**src/rtl/sw_test_pkg.sv**
```systemverilog
// Shared definitions for the switch self-test path (bounce generator and debouncer).
package sw_test_pkg;

   typedef enum logic [1:0] {
      ST_IDLE   = 2'd0,
      ST_BOUNCE = 2'd1,
      ST_SETTLE = 2'd2
   } bounce_state_e;

   localparam logic [15:0] LFSR_MASK = 16'hB400;

   // Whole clock cycles in a window of 'us' microseconds at 'freq' Hz.
   function automatic int unsigned cycles_from_us(input longint unsigned freq,
                                                  input longint unsigned us);
      longint unsigned cyc;
      cyc = (freq * us) / 64'd1_000_000;
      return cyc[31:0];
   endfunction

endpackage

```
**src/rtl/sw_bounce_gen_lfsr16.sv**
```systemverilog
// Free-running 16-bit Galois LFSR (right shift); a zero seed is replaced by 1 so it never locks up.
module lfsr16 (
   input  logic        clk_i,
   input  logic        rst_ni,
   input  logic [15:0] seed,
   output logic [15:0] value
);
   import sw_test_pkg::*;

   logic [15:0] seed_safe;

   assign seed_safe = (seed == 16'h0000) ? 16'h0001 : seed;

   always_ff @(posedge clk_i or negedge rst_ni) begin
      if (!rst_ni) value <= seed_safe;
      else         value <= (value >> 1) ^ (value[0] ? LFSR_MASK : 16'h0000);
   end

endmodule

```
**src/rtl/sw_bounce_gen.sv**
```systemverilog
// Switch-bounce emulator: toggles sw_o pseudo-randomly, then holds the requested level.
//
//   state     | meaning
//   ----------+-------------------------------------------------------------
//   ST_IDLE   | ready for a request; sw_o holds the last settled level
//   ST_BOUNCE | sw_o toggles with random hold lengths until bounce_cnt hits 0
//   ST_SETTLE | sw_o held at target until settle_cnt hits 0, then done pulse
module sw_bounce_gen #(
   parameter int unsigned ClkFreq    = 100_000_000,
   parameter int unsigned BounceTime = 2,
   parameter int unsigned SettleTime = 12,
   parameter int unsigned HoldBits   = 4,
   parameter logic [15:0] LfsrSeed   = 16'hACE1
) (
   input  logic clk_i,
   input  logic rst_ni,
   input  logic req_i,
   input  logic level_i,
   output logic ready_o,
   output logic sw_o,
   output logic busy_o,
   output logic done_tick_o
);
   import sw_test_pkg::*;

   localparam int unsigned BounceMax = cycles_from_us(ClkFreq, BounceTime);
   localparam int unsigned SettleMax = cycles_from_us(ClkFreq, SettleTime);
   localparam int BW = $clog2(BounceMax + 1);
   localparam int SW = $clog2(SettleMax + 1);

   if (BounceMax < 1) begin : g_chk_bounce
      $error("sw_bounce_gen: BounceMax must be at least 1 cycle");
   end
   if (SettleMax < 1) begin : g_chk_settle
      $error("sw_bounce_gen: SettleMax must be at least 1 cycle");
   end
   if (HoldBits < 1 || HoldBits > 16) begin : g_chk_hold
      $error("sw_bounce_gen: HoldBits must be in 1..16");
   end

   bounce_state_e         state_q, state_d;
   logic                  sw_q, sw_d;
   logic                  target_q, target_d;
   logic                  done_q, done_d;
   logic [BW-1:0]         bounce_cnt_q, bounce_cnt_d;
   logic [SW-1:0]         settle_cnt_q, settle_cnt_d;
   logic [HoldBits-1:0]   hold_cnt_q, hold_cnt_d;
   logic [15:0]           lfsr;
   logic                  lfsr_unused;

   lfsr16 u_lfsr (
      .clk_i  (clk_i),
      .rst_ni (rst_ni),
      .seed   (LfsrSeed),
      .value  (lfsr)
   );

   // Only the low HoldBits feed the hold counter.
   assign lfsr_unused = ^lfsr;

   always_ff @(posedge clk_i or negedge rst_ni) begin
      if (!rst_ni) begin
         state_q      <= ST_IDLE;
         sw_q         <= 1'b0;
         target_q     <= 1'b0;
         done_q       <= 1'b0;
         bounce_cnt_q <= '0;
         settle_cnt_q <= '0;
         hold_cnt_q   <= '0;
      end else begin
         state_q      <= state_d;
         sw_q         <= sw_d;
         target_q     <= target_d;
         done_q       <= done_d;
         bounce_cnt_q <= bounce_cnt_d;
         settle_cnt_q <= settle_cnt_d;
         hold_cnt_q   <= hold_cnt_d;
      end
   end

   always_comb begin
      state_d      = state_q;
      sw_d         = sw_q;
      target_d     = target_q;
      done_d       = 1'b0;
      bounce_cnt_d = bounce_cnt_q;
      settle_cnt_d = settle_cnt_q;
      hold_cnt_d   = hold_cnt_q;
      case (state_q)
         ST_IDLE: begin
            if (req_i) begin
               if (level_i != sw_q) begin
                  target_d     = level_i;
                  bounce_cnt_d = BW'(BounceMax - 1);
                  hold_cnt_d   = lfsr[HoldBits-1:0];
                  sw_d         = ~sw_q;
                  state_d      = ST_BOUNCE;
               end else begin
                  done_d = 1'b1;
               end
            end
         end
         ST_BOUNCE: begin
            if (bounce_cnt_q == '0) begin
               // Final edge of the window always lands on the target level.
               sw_d         = target_q;
               settle_cnt_d = SW'(SettleMax - 1);
               state_d      = ST_SETTLE;
            end else begin
               bounce_cnt_d = bounce_cnt_q - BW'(1);
               if (hold_cnt_q == '0) begin
                  sw_d       = ~sw_q;
                  hold_cnt_d = lfsr[HoldBits-1:0];
               end else begin
                  hold_cnt_d = hold_cnt_q - HoldBits'(1);
               end
            end
         end
         ST_SETTLE: begin
            if (settle_cnt_q == '0) begin
               done_d  = 1'b1;
               state_d = ST_IDLE;
            end else begin
               settle_cnt_d = settle_cnt_q - SW'(1);
            end
         end
         default: state_d = ST_IDLE;
      endcase
   end

   assign ready_o     = (state_q == ST_IDLE);
   assign busy_o      = (state_q == ST_BOUNCE) || (state_q == ST_SETTLE);
   assign sw_o        = sw_q;
   assign done_tick_o = done_q;

endmodule

```
**config.mk**
```make
export PLATFORM = asap7
export DESIGN_NAME = sw_bounce_gen
export DESIGN_NICKNAME = d
export VERILOG_FILES = /design/src/rtl/sw_test_pkg.sv /design/src/rtl/sw_bounce_gen_lfsr16.sv /design/src/rtl/sw_bounce_gen.sv
export SDC_FILE = /design/constraint.sdc
export NUM_CORES = 1
export LEC_CHECK = 0
export BUFFER_PORTS_ARGS = -buffer_cell BUFx4_ASAP7_75t_R
export CAP_MARGIN = 20
export CORE_MARGIN = 1.5
export CORE_UTILIZATION = 50
export CORNER = WC
export DETAILED_ROUTE_END_ITERATION = 10
export PLACE_DENSITY = 0.68
export SYNTH_ARGS = -nofsm -noshare
export SYNTH_HDL_FRONTEND = slang
export SYNTH_SLANG_ARGS = --single-unit
```
**constraint.sdc**
```tcl
# times in ps, capacitances in fF
create_clock -name clk_i -period 702 [get_ports clk_i]
set_input_delay 70.2 -clock clk_i [delete_from_list [all_inputs] [get_ports clk_i]]
set_output_delay 70.2 -clock clk_i [all_outputs]
set_load 2 [all_outputs]
```
==> results.yml, run 1 <==
place:
  place_inst: 315
  dp_hpwl_um: 387.3
  place.port_buffers: 7
  gp_congestion: 0.5488
finish:
  num_antenna_cells: 0
  drive_gt1_frac: 0.1970
  final_cells: 322
  fill_cells: 334
  area_growth_pct: 11.23
  num-nets-final: 268
power_and_ir_drop:
  p_int_mw: 0.04516
  p_seq_frac: 0.505
  leakagePower_nw: 397.5
  p_clk_frac: 0.442
  ir_worst_vdd_mv: 0.6873
  swShare: 0.3169
  p_switching_mw: 0.02113
  combinationalPowerShare: 0.053
  power_per_cell_area_nw_per_um2: 1783
sta:
  maxSlewViolCount: 0
  setup_viol: 0
  fin_crit_sh: 0.7636
  setup_tns_ps: 0
  final.setup_skew_ps: 8.579
  slew_headroom: 0.4744
  worst_slew_pin_slew_ps: 168.2
  finalCriticalPeriod_ps: 536.0
  final_hold_viol_count: 0
  rsz0062_at_grt: "no"
  holdWs_ps: 7.312
  fmax_ghz: 1.866
floorplan:
  ios: 8
  core_area_um2: 63.85
  dieHeight_um: 11.20
  die_area_um2: 125.4
  fp-row-count: 29
  start_util: 0.5266
  die_w_um: 11.20
worst_setup_path:
  r2r-end: "settle_cnt_q[5]"
  worstPathRequired_ps: 632
  worst_r2r_path_depth: 5
  reg2reg_setup_slack_ps: 254
  reg2reg_from: "state_q[0]"
  crit_family: "flip-flops"
  critical_path.cell_chain: "INVx1, NAND2x1, NAND2x1, BUFx4"
  critical_path.max_stage_delay_ps: 157
  start_kind: "flip-flop"
  cp-end-kind: "primary output"
  crit_type: "reg -> out"
  critical_path.max_fanout: 14
  cpMostUsedCell: "NAND2x1"
  critPathBufInv: 2
  cpMaxStageDelayCell: "DFFASRHQNx1"
  crit_arrival_ps: 466
cts:
  numCtsBuffers: 5
  clock_latency_ps: 83
  cts-resized-gates: 0
  cts-root-buf: "BUFx2"
  post-cts-setup-buffers: 0
  path_clk_slew_ps: 60
  cts_tree: "built"
  clockBufferDepth: 2
  cts_sinks: 44
  hold_buffers: 0
  htree_num_levels: 2
grt:
  overflow: 0
  use_m4: 0.01549
  grt_util_all_layers: 0.05680
  grt_pass1_wl_um: 921
  grt_pass1_vias: 1942
  grt_start_max_net_pins: 45
  gr-usage-m3: 0.1147
  grt.busiest_layer: "M2"
  grtUsagem2: 0.1312
routing:
  wirelength_um: 544
  first_iter_violations: 121
  via_per_inst: 6.571
  vias: 2116
  routedWlPerCell_um: 1.689
  final_antenna_net_count: 0
  drc: 0
  drt_pass1_iterations: 2
synth:
  synthTopCellsByCount: "44 x DFFASRHQNx1, 38 x INVx1, 14 x NAND2x1, 12 x AND3x1, 12 x OR3x1"
  yosysTopAreaCell: "DFFASRHQNx1"
  synthArstFlopShare: 1.000
  ys_dominant_reg_cell: "DFFASRHQNx1"
  synth_area_leaders: "DFFASRHQNx1 50%, INVx1 4.9%, AOI211x1 4.2%"
  yosysMostFrequentCell: "DFFASRHQNx1"
  yosysWarnings: 1
  ys_ff_latch: 44
  synth_cell_types: 39
  yosysSeqAreaShare: 0.4961
  synth_cells: 218
  synth_area_um2: 33.62
  yosys.area.top_type_share: 0.4961
  syn_avg_cell_area_um2: 0.1542
flow_run:
  maxCapViolCount: 0
status:
  outcome: "finished clean"
min_path:
  min_path_type: "in -> async"
[power by group through the flow]
| stage | Sequential, mW | Clock, mW | Combinational [mW] |
|---|---|---|---|
| after floorplan | 0.0349 | 0 | 0.00187 |
| after global placement | 0.0349 | 0 | 0.00347 |
| after detailed placement | 0.0349 | 0 | 0.00349 |
| after CTS | 0.0337 | 0.0302 | 0.00348 |
| after global routing | 0.0337 | 0.0320 | 0.00382 |
| final | 0.0337 | 0.0295 | 0.00350 |
[cells by family (layout without fill, tap and decap cells)]
logic type,Yosys count,count (layout),share of synthesized area
simple gates,74,74,0.2199
buf+inv,51,54,0.08803
flops,44,44,0.4961
compound gates,43,43,0.1709
xor+xnor,5,5,0.02385
other cells,1,44,0.001301
[worst max-delay path by stage]
stage	from	endpoint	slack (ps)	cells past startpoint
floorplan	bounce_cnt_q[2]	hold_cnt_q[0]	286	5
global placement	state_q[0]	settle_cnt_q[5]	269	5
detailed placement	state_q[0]	settle_cnt_q[5]	261	5
CTS	state_q[1]	busy_o	163	4
global route	state_q[1]	busy_o	140	4
finish	state_q[1]	busy_o	166	4
[cell usage in the layout (no fill, tap or decap), types with 5 or more instances in the layout]
cell type,n
DFFASRHQNx1,44
BUFx2,5
TIEHIx1,44
AO32x1,5
AOI211x1,8
AND5x1,6
OA21x2,5
NAND2x1,14
AND2x2,9
AO21x1,6
INVx1,38
BUFx4,7
AND3x1,12
AND4x2,5
AND4x1,5
OR3x1,12
OA211x2,6
[sequential cells by signal (all words and copies together) (netlist names)]
name	flops
state_q	2
settle_cnt_q	11
target_q	1
bounce_cnt_q	8
sw_o	1
u_lfsr.value	16
done_tick_o	1
hold_cnt_q	4
[per-layer routing]
layer / wire length, µm / share of wire / up-vias
M6: 0 / 0 / 0
M5: 11 / 0.020 / 0
M1: - / - / 806
M4: 42 / 0.077 / 14
M2: 214 / 0.39 / 1179
M7: 0 / 0 / -
M3: 277 / 0.51 / 117
[metrics by stage]
stage            util  power, mW  area (µm²)  setup slack [ps]
6_report       0.5858    0.06669       37.40             166.0
5_1_grt        0.5858    0.06946       37.40             140.0
4_1_cts        0.5858    0.06737       37.40             163.1
3_5_place_dp   0.5755    0.03836       36.74             260.6
3_3_place_gp   0.5755    0.03834       36.74             268.8
2_1_floorplan       -    0.03674       35.50             286.4
[cell type report]
class / instances / area [µm²] / area share
clock buffer: 6 / 0.5686 / 0.01520
clock inverter: 1 / 0.08748 / 0.002339
inverter: 40 / 1.793 / 0.04795
multi-input combinational: 122 / 13.94 / 0.3727
sequential: 44 / 16.68 / 0.4460
tap: 58 / 1.691 / 0.04522
tie: 44 / 1.925 / 0.05146
timing repair buffer: 7 / 0.7144 / 0.01910
(Power assumes the default switching activity.)
==> run 2: changes to the inputs <==
--- a/config.mk
+++ b/config.mk
@@ -11,7 +11,7 @@
 export CORE_UTILIZATION = 50
 export CORNER = WC
 export DETAILED_ROUTE_END_ITERATION = 10
-export PLACE_DENSITY = 0.68
+export PLACE_DENSITY = 0.7
 export SYNTH_ARGS = -nofsm -noshare
 export SYNTH_HDL_FRONTEND = slang
 export SYNTH_SLANG_ARGS = --single-unit
==> constraint.sdc (replaced) <==
# times in ps, capacitances in fF
create_clock -name clk_i -period 470 [get_ports clk_i]
set_input_delay 47 -clock clk_i [delete_from_list [all_inputs] [get_ports clk_i]]
set_output_delay 47 -clock clk_i [all_outputs]
set_load 2 [all_outputs]
==> run 2 against run 1 <==
Compared with the run above:
- combinational power rose by 51%
- sequential share of layout area fell by 0.62 points
- utilization grew 0.82 points
- first-iteration DRC count decreased by 36%
==> results.yml, run 2 (synthesis gave the netlist of run 1 again) <==
routing:
  drc: 0
  wirelength_um: 563
  final_antenna_net_count: 0
  drt_pass1_iterations: 6
  vias: 2216
  wl_m2_um: 220
  dr_wl_m4_um: 37
  routedWlPerCell_um: 1.706
  wl_m3_um: 292
  via_per_inst: 6.715
  first_iter_violations: 78
floorplan:
  dieHeight_um: 11.20
  core_area_um2: 63.85
  start_util: 0.5266
  die_w_um: 11.20
  die_area_um2: 125.4
  ios: 8
  fp-row-count: 29
worst_setup_path:
  crit_start: "state_q[1]"
  cpMostUsedCell: "NAND2x1"
  critical_path.max_fanout: 7
  crit_arrival_ps: 403
  critical_path.max_stage_delay_ps: 122
  crit_type: "reg -> out"
  reg2reg_from: "bounce_cnt_q[2]"
  cp-end-kind: "primary output"
  critical_path.cell_chain: "INVx1, NAND2x1, NAND2x1, BUFx4"
  reg2reg_setup_slack_ps: 49
  cpMaxStageDelayCell: "DFFASRHQNx1"
  start_kind: "flip-flop"
  worstPathRequired_ps: 423
place:
  pre_cts_ws_ps: 61.35
  dp_hpwl_um: 403.8
  gp_congestion: 0.5264
  place_inst: 321
  placed_area_um2: 37.25
  place.port_buffers: 7
grt:
  grtUsagem2: 0.1272
  grt_util_all_layers: 0.05679
  gr-usage-m3: 0.1184
  use_m4: 0.01517
  grt.busiest_layer: "M2"
  grt_pass1_vias: 1967
  grt_pass1_wl_um: 929
  overflow: 0
  grt_start_max_net_pins: 45
finish:
  top_regs: "u_lfsr.value (16), settle_cnt_q (11), bounce_cnt_q (8)"
  final_cell_mix: "44 x DFFASRHQNx1, 44 x TIEHIx1, 37 x INVx1"
  area_growth_pct: 12.79
  num_antenna_cells: 0
  drive_gt1_frac: 0.2243
  num-nets-final: 276
  largest_register_ffs: 16
  final_area_um2: 37.92
  final_cells: 330
  regMostFlops: "u_lfsr.value"
  fill_cells: 354
sta:
  final_hold_viol_count: 0
  fmax_ghz: 2.223
  finalCriticalPeriod_ps: 449.9
  fin_crit_sh: 0.9573
  final.setup_skew_ps: 8.531
  slew_headroom: 0.4878
  maxSlewViolCount: 0
  setup_tns_ps: 0
  setup_viol: 0
  rsz0062_at_grt: "no"
  worst_slew_pin_slew_ps: 163.9
  worst_slack_ps: 20.06
power_and_ir_drop:
  swShare: 0.3388
  p_switching_mw: 0.03159
  p_seq_frac: 0.539
  leakagePower_nw: 412.0
  ir_worst_vdd_mv: 0.9037
  combinationalPowerShare: 0.057
  p_clk_frac: 0.404
  power_per_cell_area_nw_per_um2: 2459
  p_int_mw: 0.06124
status:
  outcome: "finished clean"
cts:
  numCtsBuffers: 5
  clockBufferDepth: 2
  clock_latency_ps: 83
  htree_num_levels: 2
  cts_tree: "built"
  cts_sinks: 44
  cts-root-buf: "BUFx2"
  post-cts-setup-buffers: 0
  path_clk_slew_ps: 61
min_path:
  min_path_type: "in -> async"
flow_run:
  maxCapViolCount: 0
[run 2: repair_timing]
| item | CTS | global route |
|---|---|---|
| hold endpoints to repair | 36 | 1 |
| resized for setup | 0 | 1 |
| hold buffers | 1 | 1 |
| endpoints found under the setup margin | 0 | 1 |
[run 2: stage by stage]
| stage | power (mW) | utilization | hold slack (ps) |
|---|---|---|---|
| 3_5_place_dp | 0.05710 | 0.5835 | 68.27 |
| 2_1_floorplan | 0.05468 | - | 4.158 |
| 4_1_cts | 0.09407 | 0.5926 | 3.171 |
| 3_3_place_gp | 0.05707 | 0.5835 | 67.64 |
| 5_1_grt | 0.09683 | 0.5940 | 6.547 |
| 6_report | 0.09324 | 0.5940 | 6.307 |
[run 2: cell type report]
cell class                 count  area (µm²)  area share
tie                           44       1.925     0.05075
inverter                      40       1.808     0.04767
clock inverter                 2      0.1458    0.003845
multi-input combinational    122       13.94      0.3676
clock buffer                   5      0.3645    0.009612
tap                           58       1.691     0.04460
timing repair buffer          15       1.371     0.03614
sequential                    44       16.68      0.4398
[run 2: path summary, 6_finish.rpt]
check	endpoint	cells after the start
setup / recovery	busy_o	4
hold / removal	settle_cnt_q[5]	2
setup reg to reg	hold_cnt_q[0]	4
hold reg to reg	u_lfsr.value[6]	1
max in group asynchronous	u_lfsr.value[0]	2
min in group clk_i	target_q	3
[run 2: power by group through the flow]
stage          Combinational [mW]  Sequential (mW)  Clock (mW)
2_1_floorplan             0.00264           0.0520           0
3_5_place_dp              0.00506           0.0520           0
4_1_cts                   0.00516           0.0503      0.0387
6_report                  0.00530           0.0503      0.0377
3_3_place_gp              0.00503           0.0520           0
5_1_grt                   0.00571           0.0503      0.0409
[run 2: routing by layer]
| layer | part of all wire | vias to the layer above |
|---|---|---|
| M1 | - | 822 |
| M2 | 0.39 | 1263 |
| M3 | 0.52 | 120 |
| M4 | 0.066 | 11 |
| M5 | 0.021 | 0 |
| M6 | 0 | 0 |
| M7 | 0 | - |
[run 2: worst max-delay path: cells and delay by family, from the launching register on]
family        cells  cell delay, ps
buf+inv           2             106
flops             1             122
simple gates      2              92
==> run 3: changes to the inputs <==
==> constraint.sdc (replaced) <==
# times in ps, capacitances in fF
create_clock -name clk_i -period 410 [get_ports clk_i]
set_input_delay 41 -clock clk_i [delete_from_list [all_inputs] [get_ports clk_i]]
set_output_delay 41 -clock clk_i [all_outputs]
set_load 2 [all_outputs]
==> run 3 against run 2 <==
Compared with the run above:
- largest power group unchanged
- combinational power is 19% higher
- sequential share of layout area fell by 2.2 points
- utilization is 3.2 points higher
- clock-buffer cell count unchanged
- highest routed layer unchanged
- routed wire length grew 4.8%
==> results.yml, run 3 (synthesis gave the netlist of run 1 again) <==
power_and_ir_drop:
  leakagePower_nw: 461.5
  p_int_mw: 0.07220
  swShare: 0.3573
  power_per_cell_area_nw_per_um2: 2830
  ir_worst_vdd_mv: 1.244
  p_switching_mw: 0.04040
  p_seq_frac: 0.510
  p_clk_frac: 0.435
  combinationalPowerShare: 0.056
grt:
  grt_pass1_vias: 2051
  grt_util_all_layers: 0.05910
  grt_start_max_net_pins: 45
  grt_pass1_wl_um: 965
  overflow: 0
sta:
  worst_slew_pin_slew_ps: 168.5
  rsz0062_at_grt: "yes"
  setup_tns_ps: 0
  final_hold_viol_count: 0
  fmax_ghz: 2.506
  fin_crit_sh: 0.9734
  finalCriticalPeriod_ps: 399.1
  setup_viol: 0
  slew_headroom: 0.4733
  final.setup_skew_ps: 9.797
  maxSlewViolCount: 0
floorplan:
  dieHeight_um: 11.20
  core_area_um2: 63.85
  ios: 8
  start_util: 0.5266
  fp-row-count: 29
  die_w_um: 11.20
  die_area_um2: 125.4
routing:
  wirelength_um: 590
  vias: 2327
  wl_m3_um: 307
  final_antenna_net_count: 0
  wl_m2_um: 233
  routedWlPerCell_um: 1.671
  via_per_inst: 6.592
  drt_pass1_iterations: 5
  first_iter_violations: 126
  drc: 0
  dr_wl_m4_um: 39
finish:
  final_area_um2: 39.95
  fill_cells: 345
  top_regs: "u_lfsr.value (16), settle_cnt_q (11), bounce_cnt_q (8)"
  final_cells: 353
  multiInputGateArea_um2: 14.11
  largest_register_ffs: 16
  area_growth_pct: 18.82
  num-nets-final: 298
  drive_gt1_frac: 0.2983
  num_antenna_cells: 0
  regMostFlops: "u_lfsr.value"
  regArea_um2: 16.68
  final_cell_mix: "44 x DFFASRHQNx1, 44 x TIEHIx1, 36 x INVx1"
min_path:
  min_path_type: "in -> reg"
cts:
  cts-root-buf: "BUFx2"
  clockBufferDepth: 2
  numCtsBuffers: 5
  cts_tree: "built"
  path_clk_slew_ps: 68
  clock_latency_ps: 85
  htree_num_levels: 2
  cts_sinks: 44
worst_setup_path:
  cp-end-kind: "flip-flop"
  critical_path.cell_chain: "BUFx6f, AND3x1, NAND2x2, AND2x2, INVx2, OA211x2"
  worstPathRequired_ps: 470
  crit_type: "reg -> reg"
  critical_path.max_stage_delay_ps: 113
  start_kind: "flip-flop"
  cpMaxStageDelayCell: "DFFASRHQNx1"
  critical_path.max_fanout: 13
  crit_arrival_ps: 459
  critPathBufInv: 2
  crit_family: "simple AND/OR/NAND/NOR gates"
place:
  gp_congestion: 0.5485
  dp_hpwl_um: 418.1
  place_inst: 338
  place.port_buffers: 7
  placed_area_um2: 38.49
flow_run:
  maxCapViolCount: 0
status:
  outcome: "finished clean"
## run 3: area by class of cell
cell class                 count  area share
sequential                    44      0.4175
multi-input combinational    122      0.3533
timing repair buffer          37     0.07701
tie                           44     0.04818
inverter                      40     0.04562
tap                           58     0.04234
clock buffer                   5    0.009124
clock inverter                 3    0.006934
## run 3: metal layers
layer	up-vias	track usage	part of all wire
M1	867	-	-
M2	1333	0.1350	0.39
M3	119	0.1229	0.52
M4	8	0.01388	0.066
M5	0	0.01433	0.017
M6	0	0	0
M7	-	0	0
## run 3: worst register-to-register path: stages, from the launching register on
cell,delay (ps)
DFFASRHQNx1,113
BUFx6f,45
AND3x1,64
NAND2x2,31
AND2x2,50
INVx2,29
OA211x2,45
## run 3: power by group through the flow
stage	logic [mW]	registers (mW)	clock network (mW)
after floorplan	0.00298	0.0596	0
after global placement	0.00575	0.0596	0
after detailed placement	0.00577	0.0596	0
after CTS	0.00603	0.0576	0.0495
after global routing	0.00683	0.0576	0.0523
final	0.00632	0.0576	0.0491
## run 3: worst paths after layout
kind | slack (ps) | startpoint | depth (start not counted) | endpoint
max | 11 | state_q[1] | 6 | bounce_cnt_q[1]
min | 21 | level_i | 3 | target_q
max reg2reg | 11 | state_q[1] | 6 | bounce_cnt_q[1]
min reg2reg | 58 | u_lfsr.value[5] | 1 | u_lfsr.value[4]
max in group asynchronous | 294 | rst_ni | 3 | u_lfsr.value[0]
min in group asynchronous | 22 | rst_ni | 3 | u_lfsr.value[8]
## run 3: metrics by stage
step           setup slack [ps]  total power [mW]  hold WS [ps]  utilization
6_report                  10.92            0.1131         21.14       0.6257
5_1_grt                  -2.257            0.1168         15.87       0.6257
4_1_cts                  0.7138            0.1132        0.2354       0.6198
3_5_place_dp              32.10           0.06541         68.49       0.6029
3_3_place_gp              33.20           0.06539         67.82       0.6029
2_1_floorplan           -0.5155           0.06262        -1.842            -
## run 3: repair_timing
action                                  4_1_cts  5_1_grt
gates resized for setup                       4        3
endpoints found under the setup margin        1        3
endpoints found under the hold margin        41        2
hold buffers                                  2        1
setup buffers                                 2        2
pin swaps                                     0        1
